### src/rtl/sw_addr_dec_pkg.sv
// Shared types and helpers for the switch-instance dispatch scheduler.
// Holds the pending-state encoding and the round-robin pick function.
package sw_addr_dec_pkg;

    localparam int OP_ID_W = 8;
    localparam int RR_MAX  = 32;

    typedef enum logic {
        PS_IDLE = 1'b0,
        PS_PEND = 1'b1
    } pend_st_e;

    typedef struct packed {
        logic       found;
        logic [4:0] idx;
    } rr_pick_t;

    // Scans from the highest offset down so the lowest offset from ptr wins.
    function automatic rr_pick_t rr_pick(
        input logic [RR_MAX-1:0] free,
        input logic [4:0]        ptr,
        input logic [5:0]        n
    );
        rr_pick_t   r;
        logic [5:0] c;
        r = '0;
        for (int k = RR_MAX - 1; k >= 0; k--) begin
            c = {1'b0, ptr} + 6'(k);
            if (c >= n) c = c - n;
            if (6'(k) < n && free[c[4:0]]) begin
                r.found = 1'b1;
                r.idx   = c[4:0];
            end
        end
        return r;
    endfunction

endpackage

### src/rtl/sw_dispatch_sched_if.sv
// Request, busy and dispatch signals between the request source,
// the scheduler and the switch array.
interface sw_dispatch_sched_if
    import sw_addr_dec_pkg::*;
#(
    parameter int NUM_SW_INST = 5,
    parameter int FIFO_DEPTH  = 4,
    parameter int A_WIDTH     = 8
);
    logic                          req_valid;
    logic                          req_ready;
    logic [OP_ID_W-1:0]            req_op_id;
    logic [A_WIDTH-1:0]            req_addr;
    logic [NUM_SW_INST-1:0]        sw_busy;
    logic [NUM_SW_INST-1:0]        sel_en;
    logic [OP_ID_W-1:0]            op_id;
    logic [A_WIDTH-1:0]            addr_out;
    logic [$clog2(FIFO_DEPTH):0]   fifo_level;
    logic                          pend_err;

    modport master (
        output req_valid, req_op_id, req_addr, sw_busy,
        input  req_ready, sel_en, op_id, addr_out,
        input  fifo_level, pend_err
    );

    modport slave (
        input  req_valid, req_op_id, req_addr, sw_busy,
        output req_ready, sel_en, op_id, addr_out,
        output fifo_level, pend_err
    );

endinterface

### src/rtl/sw_req_fifo.sv
// Request queue for the dispatch scheduler; full/empty come from the
// occupancy count, pointers wrap naturally at the power-of-2 depth.
module sw_req_fifo #(
    parameter int DEPTH = 4,
    parameter int W     = 16
) (
    input  logic                       clk,
    input  logic                       rst_n,
    input  logic                       push_i,
    input  logic                       pop_i,
    input  logic [W-1:0]               wdata_i,
    output logic [W-1:0]               rdata_o,
    output logic [$clog2(DEPTH):0]     level_o,
    output logic                       empty_o,
    output logic                       full_o
);
    localparam int PW = $clog2(DEPTH);
    localparam int LW = PW + 1;

    logic [W-1:0]  mem_q [DEPTH];
    logic [PW-1:0] wr_q;
    logic [PW-1:0] rd_q;
    logic [LW-1:0] level_q;
    logic          push;
    logic          pop;

    assign push = push_i && !full_o;
    assign pop  = pop_i && !empty_o;

    always_ff @(posedge clk or negedge rst_n) begin
        if (!rst_n) begin
            wr_q    <= '0;
            rd_q    <= '0;
            level_q <= '0;
        end else begin
            if (push) wr_q <= wr_q + 1'b1;
            if (pop)  rd_q <= rd_q + 1'b1;
            unique case ({push, pop})
                2'b10:   level_q <= level_q + 1'b1;
                2'b01:   level_q <= level_q - 1'b1;
                default: ;
            endcase
        end
    end

    always_ff @(posedge clk) begin
        if (push) mem_q[wr_q] <= wdata_i;
    end

    assign rdata_o = mem_q[rd_q];
    assign level_o = level_q;
    assign empty_o = (level_q == '0);
    assign full_o  = (level_q == LW'(DEPTH));

endmodule

### src/rtl/sw_dispatch_sched.sv
// Queues read requests and dispatches each to a free switch instance
// with a one-hot sel_en pulse, round-robin, with a pending-confirm timeout.
module sw_dispatch_sched
    import sw_addr_dec_pkg::*;
#(
    parameter int NUM_SW_INST = 5,
    parameter int FIFO_DEPTH  = 4,
    parameter int A_WIDTH     = 8,
    parameter int PEND_TMO    = 4
) (
    input  logic                clk,
    input  logic                rst_n,
    sw_dispatch_sched_if.slave  sif
);
    localparam int IW = $clog2(NUM_SW_INST);
    localparam int PW = OP_ID_W + A_WIDTH;
    localparam logic [3:0] TMO_LAST = 4'(PEND_TMO - 1);
    localparam logic [NUM_SW_INST-1:0] ONE = NUM_SW_INST'(1);

    logic [PW-1:0]               head;
    logic [$clog2(FIFO_DEPTH):0] level;
    logic                        empty;
    logic                        full;
    logic                        push;
    logic                        pop;

    pend_st_e                    ps_q  [NUM_SW_INST];
    logic [3:0]                  tmr_q [NUM_SW_INST];
    logic [IW-1:0]               rr_q;
    logic [NUM_SW_INST-1:0]      sel_q;
    logic [OP_ID_W-1:0]          op_q;
    logic [A_WIDTH-1:0]          addr_q;
    logic                        err_q;
    logic [NUM_SW_INST-1:0]      pend_mask;
    logic [NUM_SW_INST-1:0]      free;
    rr_pick_t                    pick;

    assign push = sif.req_valid && !full;

    sw_req_fifo #(
        .DEPTH (FIFO_DEPTH),
        .W     (PW)
    ) u_fifo (
        .clk     (clk),
        .rst_n   (rst_n),
        .push_i  (push),
        .pop_i   (pop),
        .wdata_i ({sif.req_op_id, sif.req_addr}),
        .rdata_o (head),
        .level_o (level),
        .empty_o (empty),
        .full_o  (full)
    );

    always_comb begin
        pend_mask = '0;
        for (int i = 0; i < NUM_SW_INST; i++)
            pend_mask[i] = (ps_q[i] == PS_PEND);
    end

    assign free = ~sif.sw_busy & ~pend_mask;
    assign pick = rr_pick(RR_MAX'(free), 5'(rr_q), 6'(NUM_SW_INST));
    assign pop  = !empty && pick.found;

    always_ff @(posedge clk or negedge rst_n) begin
        if (!rst_n) begin
            sel_q  <= '0;
            op_q   <= '0;
            addr_q <= '0;
            rr_q   <= '0;
            err_q  <= 1'b0;
            for (int i = 0; i < NUM_SW_INST; i++) begin
                ps_q[i]  <= PS_IDLE;
                tmr_q[i] <= '0;
            end
        end else begin
            sel_q <= '0;
            for (int i = 0; i < NUM_SW_INST; i++) begin
                if (ps_q[i] == PS_PEND) begin
                    if (sif.sw_busy[i]) begin
                        ps_q[i] <= PS_IDLE;
                    end else if (tmr_q[i] == TMO_LAST) begin
                        ps_q[i] <= PS_IDLE;
                        err_q   <= 1'b1;
                    end else begin
                        tmr_q[i] <= tmr_q[i] + 1'b1;
                    end
                end
                // A winner is never pending, so this cannot fight the above.
                if (pop && pick.idx == 5'(i)) begin
                    ps_q[i]  <= PS_PEND;
                    tmr_q[i] <= '0;
                end
            end
            if (pop) begin
                sel_q           <= ONE << pick.idx;
                {op_q, addr_q}  <= head;
                rr_q <= (pick.idx == 5'(NUM_SW_INST - 1)) ?
                        '0 : IW'(pick.idx + 5'd1);
            end
        end
    end

    assign sif.req_ready  = !full;
    assign sif.sel_en     = sel_q;
    assign sif.op_id      = op_q;
    assign sif.addr_out   = addr_q;
    assign sif.fifo_level = level;
    assign sif.pend_err   = err_q;

endmodule
### src/flat_wrapper.sv
// flat-port wrapper written by rule: the top's interface ports become plain ports
module sw_dispatch_sched_flat import sw_addr_dec_pkg::*;
#(
    parameter int NUM_SW_INST = 5,
    parameter int FIFO_DEPTH  = 4,
    parameter int A_WIDTH     = 8,
    parameter int PEND_TMO    = 4
)
  (clk, rst_n, sif_req_valid, sif_req_op_id, sif_req_addr, sif_sw_busy, sif_req_ready, sif_sel_en, sif_op_id, sif_addr_out, sif_fifo_level, sif_pend_err);
  sw_dispatch_sched_if #(.NUM_SW_INST(NUM_SW_INST), .FIFO_DEPTH(FIFO_DEPTH), .A_WIDTH(A_WIDTH)) sif_i ();
  input  logic clk;
  input  logic rst_n;
  input wire logic [$bits(sif_i.req_valid)-1:0] sif_req_valid;
  input wire logic [$bits(sif_i.req_op_id)-1:0] sif_req_op_id;
  input wire logic [$bits(sif_i.req_addr)-1:0] sif_req_addr;
  input wire logic [$bits(sif_i.sw_busy)-1:0] sif_sw_busy;
  output wire logic [$bits(sif_i.req_ready)-1:0] sif_req_ready;
  output wire logic [$bits(sif_i.sel_en)-1:0] sif_sel_en;
  output wire logic [$bits(sif_i.op_id)-1:0] sif_op_id;
  output wire logic [$bits(sif_i.addr_out)-1:0] sif_addr_out;
  output wire logic [$bits(sif_i.fifo_level)-1:0] sif_fifo_level;
  output wire logic [$bits(sif_i.pend_err)-1:0] sif_pend_err;
  assign sif_i.req_valid = sif_req_valid;
  assign sif_i.req_op_id = sif_req_op_id;
  assign sif_i.req_addr = sif_req_addr;
  assign sif_i.sw_busy = sif_sw_busy;
  assign sif_req_ready = sif_i.req_ready;
  assign sif_sel_en = sif_i.sel_en;
  assign sif_op_id = sif_i.op_id;
  assign sif_addr_out = sif_i.addr_out;
  assign sif_fifo_level = sif_i.fifo_level;
  assign sif_pend_err = sif_i.pend_err;
  sw_dispatch_sched #(.NUM_SW_INST(NUM_SW_INST), .FIFO_DEPTH(FIFO_DEPTH), .A_WIDTH(A_WIDTH), .PEND_TMO(PEND_TMO)) u_core (.clk(clk), .rst_n(rst_n), .sif(sif_i));
endmodule
### config.mk
export PLATFORM = asap7
export DESIGN_NAME = sw_dispatch_sched_flat
export DESIGN_NICKNAME = d
export VERILOG_FILES = /design/src/rtl/sw_addr_dec_pkg.sv /design/src/rtl/sw_dispatch_sched_if.sv /design/src/rtl/sw_req_fifo.sv /design/src/rtl/sw_dispatch_sched.sv /design/src/flat_wrapper.sv
export SDC_FILE = /design/constraint.sdc
export NUM_CORES = 1
export LEC_CHECK = 0
export ABC_AREA = 0
export ABC_CLOCK_PERIOD_IN_PS = 546
export BUFFER_PORTS_ARGS = -buffer_cell BUFx2_ASAP7_75t_R
export CAP_MARGIN = 25
export CORE_AREA = 1 1 18.6 18.8
export CORNER = TC
export CTS_BUF_LIST = BUFx4_ASAP7_75t_R BUFx8_ASAP7_75t_R
export CTS_CLUSTER_DIAMETER = 5
export DETAILED_ROUTE_END_ITERATION = 8
export DIE_AREA = 0 0 19.6 19.8
export PLACE_DENSITY_LB_ADDON = 0.08
export SLEW_MARGIN = 20
export SYNTH_ARGS = -nofsm -noshare
export SYNTH_HDL_FRONTEND = slang
export SYNTH_SLANG_ARGS = --single-unit
### constraint.sdc
# times in ps, capacitances in fF
create_clock -name clk -period 546 [get_ports clk]
set_input_delay 81.9 -clock clk [delete_from_list [all_inputs] [get_ports clk]]
set_output_delay 81.9 -clock clk [all_outputs]
set_load 0.5 [all_outputs]
==> results.md, run 1 <==
- Gr ovfl total: 0
- Core Util, Final: 0.337
- Worst rel slew slack: 0.326
- Die width: 19.6 µm
- Clock buffer depth: 2
- Switching share of power: 0.383
- I/O pin count: 50
- Clk pwr share: 0.135
- YS warnings: 1
- CP Capture Type: flop
- Die H: 19.8 µm
- Max-slew violation count: 0
- Hold buffer count at CTS: 0
- Via density: 6.66
- H-tree levels: 4
- Vias in the first global route: 5731
- Total number of vias: 6205
- Maximum VDD drop: 3.54 mV
- Fmax achieved: 2070 MHz
- Worst Tran Pin Value: 216 ps
- Clk Latency, worst-skew pair: 79 ps
- Arrival time worst endpoint: 543 ps
- Routed wire length: 1890 µm
- Critical path class: flop to flop
- Internal power: 0.00110 W
- Buffers added on ports: 49
- Area Growth Syn to Fin: 13.1%
- Worst hold path class: primary input to flop
- Final Setup Violations: 0
- Postcts setup bufs: 0
- Nets: 812
- Pre-Repair DR Iteration Count: 4
- Switching power: 0.000682 W
- Fin crit period: 483 ps
- Worst-case clock skew: 4.92 ps
- Cells after Synth: 694
- Avg Synthesized Cell Area: 0.132 µm²
- Number of buffers created by CTS: 17
- Post-CTS Resized: 0
- Antenna cells: 0
- Wl on M2: 760 µm
- GRT Util Overall: 0.0607
- Die ar.: 388 µm²
- Routed wl M3: 986 µm
- Post-route setup TNS: 0 ps
- M4 wire len: 95 µm
- Synthesized area: 91.7 µm²
- Run status: finished clean
- First-pass GRT wire length: 2950 µm
- ANT nets after route: 0
- Cell Rows: 65
- Register-to-register setup slack: 63 ps
- Core area: 308 µm²
- Wire per inst: 2.03 µm
- Clock sinks: 121
- DRC Markers: 0
- HPWL Detailed: 1290 µm
- PwrDens: 17200 mW/mm²
- GPL Wtd Cong: 0.545
- Sequential fraction of design power: 0.328
- Netlist cell types: 35
- Synthesis-stage register bit count: 121
- CP required: 605 ps
- Crit path max fanout: 22
- Startpoint types: flop
- Max cap viols: 0
- Fraction of layout cells with a size suffix above 1: 0.278
- Sequential fraction of the synthesis area: 0.439
- Clk slew on worst S/H paths: 16 ps
- Fin. Hold Viols: 0
- Combinational fraction of design power: 0.537
- Initial Utilization: 0.298
- Largest net degree at the start of global routing: 61
- Static leakage: 72.7 nW
- Root buffer selected by CTS: BUFx4
- Period utilization: 0.885
- Fillers: 1492
- Initial drt markers: 152
- CTS tree: built
- RSZ-0062 raised after global routing: no
cell usage after synthesis:
library cell,number,share of area
AND4x1,7,0.0078
INVx1,86,0.041
BUFx2,37,0.029
AO32x1,5,0.0064
BUFx6f,2,0.0032
NAND2x1,52,0.050
AND2x2,16,0.015
OAI21x1,9,0.011
OR3x2,1,0.0011
OA31x2,1,0.0024
OA211x2,43,0.055
AOI211x1,4,0.0076
AOI22x1,1,0.0016
NAND3x1,2,0.0035
AO221x1,3,0.0048
OR3x1,37,0.035
INVx2,1,0.00064
OA21x2,35,0.039
XNOR2x2,12,0.021
NOR3x1,1,0.0017
AND3x1,27,0.026
DFFASRHQNx1,57,0.24
OR2x2,13,0.012
XOR2x2,7,0.012
BUFx3,2,0.0019
AO33x2,1,0.0016
OR4x1,2,0.0022
AOI21x1,3,0.0038
DFFHQNx1,64,0.20
AOI221x1,5,0.011
NOR2x1,82,0.078
TIEHIx1,1,0.00048
AO211x2,1,0.0025
AO21x1,73,0.070
OR5x1,1,0.0013
area by class of cell:
| class | count | area (µm²) | share of cell area |
|---|---|---|---|
| multi-input cells | 444 | 44.4 | 0.428 |
| flip-flops and latches | 121 | 40.3 | 0.388 |
| repair buffers | 60 | 4.53 | 0.0437 |
| inverters | 87 | 3.82 | 0.0368 |
| well taps | 130 | 3.79 | 0.0366 |
| clock buffers | 21 | 3.53 | 0.0340 |
| tie cells | 57 | 2.49 | 0.0240 |
| clock inverters | 11 | 0.875 | 0.00844 |
state kept, by name, indices dropped and copies added, names as in the netlist, 3 cells and up:
register / count
u_core.pend_mask: 5
u_core.sif.addr_out: 8
u_core.sif.op_id: 8
u_core.u_fifo.mem_q: 64
u_core.u_fifo.level_o: 3
u_core.sif.sel_en: 5
u_core.rr_q: 3
u_core.tmr_q: 20
cell usage in the layout, fill, tap and decap left out, types with 12 or more instances in the layout:
master       count
OA21x2          35
DFFASRHQNx1     57
AO21x1          73
NAND2x1         52
TIEHIx1         57
OR2x2           13
AND2x2          16
BUFx8           19
INVx1           86
XNOR2x2         12
BUFx2           49
DFFHQNx1        64
AND3x1          27
NOR2x1          82
OR3x1           37
OA211x2         43
power groups by stage:
stage	clock, W	sequential (W)	combinational (W)
6_report	0.000241	0.000585	0.000957
2_1_floorplan	0	0.000570	0.000873
5_1_grt	0.000256	0.000594	0.00101
3_3_place_gp	0	0.000593	0.000961
4_1_cts	0.000247	0.000587	0.000965
3_5_place_dp	0	0.000595	0.000962
per-layer routing:
metal | vias to the layer above | track usage
M7 | - | 0
M6 | 0 | 0
M5 | 2 | 0.0163
M4 | 56 | 0.0162
M3 | 247 | 0.131
M2 | 3453 | 0.130
M1 | 2447 | -
worst max-delay path, cell delays in order, from the launching register on:
cell	delay, ps
DFFASRHQNx1	90
XOR2x2	48
OA21x2	24
OR4x1	44
OA211x2	50
AND4x1	26
NAND3x1	20
OA21x2	62
AND4x1	66
OR2x2	32
worst paths after layout:
check	startpoint	depth (start not counted)	endpoint
max in group asynchronous	rst_n	2	u_core.sif.addr_out[2]
worst min-delay path	sif_req_op_id[6]	2	u_core.u_fifo.mem_q[1][14]
min in group asynchronous	rst_n	2	u_core.sif.sel_en[0]
worst max register to register	u_core.rr_q[0]	9	u_core.pend_mask[0]
worst min register to register	u_core.tmr_q[1]	1	u_core.tmr_q[1]
worst max-delay path	u_core.rr_q[0]	9	u_core.pend_mask[0]
kinds of logic after synthesis:
group | count (synthesis) | share of synthesized area
flip-flops | 121 | 0.439
XOR/XNOR | 19 | 0.0332
AND/OR/NAND/NOR | 241 | 0.234
AO/OA/AOI/OAI | 184 | 0.217
other | 1 | 0.000477
buffers and inverters | 128 | 0.0762
through the flow:
step	setup slack (ps)	power, W	instance area (µm²)	std cells	hold slack, ps
2_1_floorplan	134	0.00144	94.1	750	60.7
3_3_place_gp	73.9	0.00155	99.3	899	66.4
3_5_place_dp	70.0	0.00156	99.3	899	66.9
4_1_cts	64.1	0.00180	104	931	25.3
5_1_grt	48.6	0.00186	104	931	23.1
6_report	62.7	0.00178	104	931	28.3
Power figures use the tool's default switching activity.
==> inputs of run 2 (changes only) <==
GPL_TIMING_DRIVEN = 0   (was default)
==> run 2 against run 1 <==
Compared with the run above: cell area up 2.5%; final cell count up 3.4%; first-iteration DRC count shrank 38%; flip-flop and latch count stayed put; clock power is 3% lower; critical path depth is 2 higher; power rose by 2.8%; setup slack better by 21 ps; largest cell class unchanged.
==> results.md, run 2 (synthesized netlist as in run 1, its figures left out) <==
- Clk pwr share: 0.127
- Inst Count DP: 931
- CP Capture Type: flop
- I/O pin count: 50
- Crit path max fanout: 10
- Max stage delay on crit path: 71 ps
- Fmax achieved: 2160 MHz
- Post-route cell area: 106 µm²
- Switching power: 0.000707 W
- Most flops, register: u_core.u_fifo.mem_q
- CP required: 606 ps
- Hold_ws: 8.13 ps
- Die ar.: 388 µm²
- Total number of vias: 6447
- CTS tree: built
- Fraction of layout cells with a size suffix above 1: 0.306
- Gr ovfl total: 0
- Run status: finished clean
- DRC Markers: 0
- M2 usage: 0.144
- Reg2reg start: u_core.rr_q[2]
- Register-to-register setup slack: 83 ps
- Static leakage: 75.8 nW
- Top flop regs: u_core.u_fifo.mem_q: 64 flops, u_core.tmr_q: 20 flops
- Hold buffer count at CTS: 0
- Fillers: 1511
- Dpl cell area: 102 µm²
- Die width: 19.6 µm
- Slowest CP cell: DFFASRHQNx1
- CP Buf/Inv Count: 4
- Crit path max-delay family: compound AO/OA/AOI/OAI gates
- Buffers added on ports: 49
- Critical path depth in cells: 11
- Root buffer selected by CTS: BUFx4
- Nets: 844
- Final Setup Violations: 0
- HPWL Detailed: 1540 µm
- CP Cell Sequence: INVx1 -> BUFx2 -> OA211x2 -> OR3x1 -> OA21x2 -> OR2x2 -> NAND3x1 -> OA21x2 -> BUFx2 -> BUFx2 -> OA21x2
- Worst hold path class: primary input to asynchronous set/reset pin
- Combinational fraction of design power: 0.562
- Sequential fraction of design power: 0.311
- Post-CTS Resized: 0
- Critical path class: flop to flop
- Clock sinks: 121
- M4 Use GR: 0.0183
- Most frequent cells in the layout: 86 x INVx1, 86 x BUFx2, 82 x NOR2x1, 73 x AO21x1, 64 x DFFHQNx1
- Number of buffers created by CTS: 17
- Largest net degree at the start of global routing: 25
- GPL Wtd Cong: 0.563
- Die H: 19.8 µm
- Max reg flops: 64
- Maximum VDD drop: 2.92 mV
- Post-route setup TNS: 0 ps
- Max-slew violation count: 0
- Area Growth Syn to Fin: 16.0%
- ANT nets after route: 0
- Worst-case clock skew: 5.21 ps
- Antenna cells: 0
- GR M3 Demand/Resource: 0.152
- Cell Rows: 65
- Finished Layout Cells: 963
- Postcts setup bufs: 0
- Pre-Repair DR Iteration Count: 4
- Vias in the first global route: 6147
- RSZ-0062 raised after global routing: no
- Max cap viols: 0
- Fin. Hold Viols: 0
- Cells on worst reg2reg path: 11
- Initial Utilization: 0.298
- Clk Latency, worst-skew pair: 81 ps
- Wire per inst: 2.20 µm
- Clock buffer depth: 2
- Via density: 6.69
- Startpoint types: flop
- Routed wire length: 2110 µm
- Core area: 308 µm²
- Arrival time worst endpoint: 523 ps
- First-pass GRT wire length: 3280 µm
- Period utilization: 0.847
- PwrDens: 17300 mW/mm²
- Clk slew on worst S/H paths: 17 ps
- FF-to-FF End: u_core.sif.op_id[4]
- Internal power: 0.00113 W
- Worst rel slew slack: 0.761
- GRT Util Overall: 0.0690
- Fin crit period: 463 ps
- Switching share of power: 0.386
- Total power: 0.00183 W
- Worst Tran Pin Value: 76.5 ps
- H-tree levels: 4
- Gr busiest metal: M3
- Initial drt markers: 95
## run 2: changes by cell type in the layout (fill, tap and decap cells not counted), sizes merged
| cell | before | now |
|---|---|---|
| BUF | 81 | 112 |
| INV | 98 | 99 |
## run 2: metrics by stage
| stage | setup WS [ps] | util |
|---|---|---|
| 6_report | 83.4 | 0.345 |
| 5_1_grt | 66.2 | 0.345 |
| 4_1_cts | 85.4 | 0.345 |
| 3_5_place_dp | 89.5 | 0.331 |
| 3_3_place_gp | 90.2 | 0.330 |
| 2_1_floorplan | 134 | - |
## run 2: worst reg2reg max path, stage by stage, from the launching register on
cell and delay, ps:
DFFASRHQNx1 71, INVx1 24, BUFx2 37, OA211x2 43, OR3x1 40, OA21x2 34, OR2x2 29, NAND3x1 21
OA21x2 34, BUFx2 34, BUFx2 44, OA21x2 33
## run 2: worst max path at each step
| stage | start | to | slack, ps |
|---|---|---|---|
| after floorplan | u_core.rr_q[0] | u_core.pend_mask[0] | 134 |
| after global placement | u_core.rr_q[2] | u_core.sif.op_id[7] | 90 |
| after detailed placement | u_core.rr_q[2] | u_core.sif.op_id[3] | 89 |
| final | u_core.rr_q[2] | u_core.sif.op_id[4] | 83 |
| after CTS | u_core.rr_q[2] | u_core.sif.op_id[7] | 85 |
| after global routing | u_core.rr_q[2] | u_core.sif.op_id[4] | 66 |
## run 2: routing by layer
metal / wire (µm) / vias to the layer above
M2: 832 / 3586
M7: 0 / -
M5: 56 / 0
M1: - / 2511
M4: 120 / 57
M6: 0 / 0
M3: 1110 / 293
## run 2: area by class of cell
type,instances,area (µm²),area share
multi-input combinational,444,44.4,0.417
clock inverter,12,0.948,0.00892
buffer,41,3.16,0.0298
tap,130,3.79,0.0357
timing repair buffer,51,4.16,0.0391
inverter,87,3.82,0.0359
sequential,121,40.3,0.379
tie,57,2.49,0.0235
clock buffer,20,3.28,0.0309
## run 2: power by group through the flow
stage	Clock (W)	Sequential, W	Combinational (W)
6_report	0.000233	0.000571	0.00103
5_1_grt	0.000248	0.000579	0.00109
4_1_cts	0.000239	0.000572	0.00104
3_5_place_dp	0	0.000579	0.00103
3_3_place_gp	0	0.000578	0.00103
2_1_floorplan	0	0.000570	0.000873
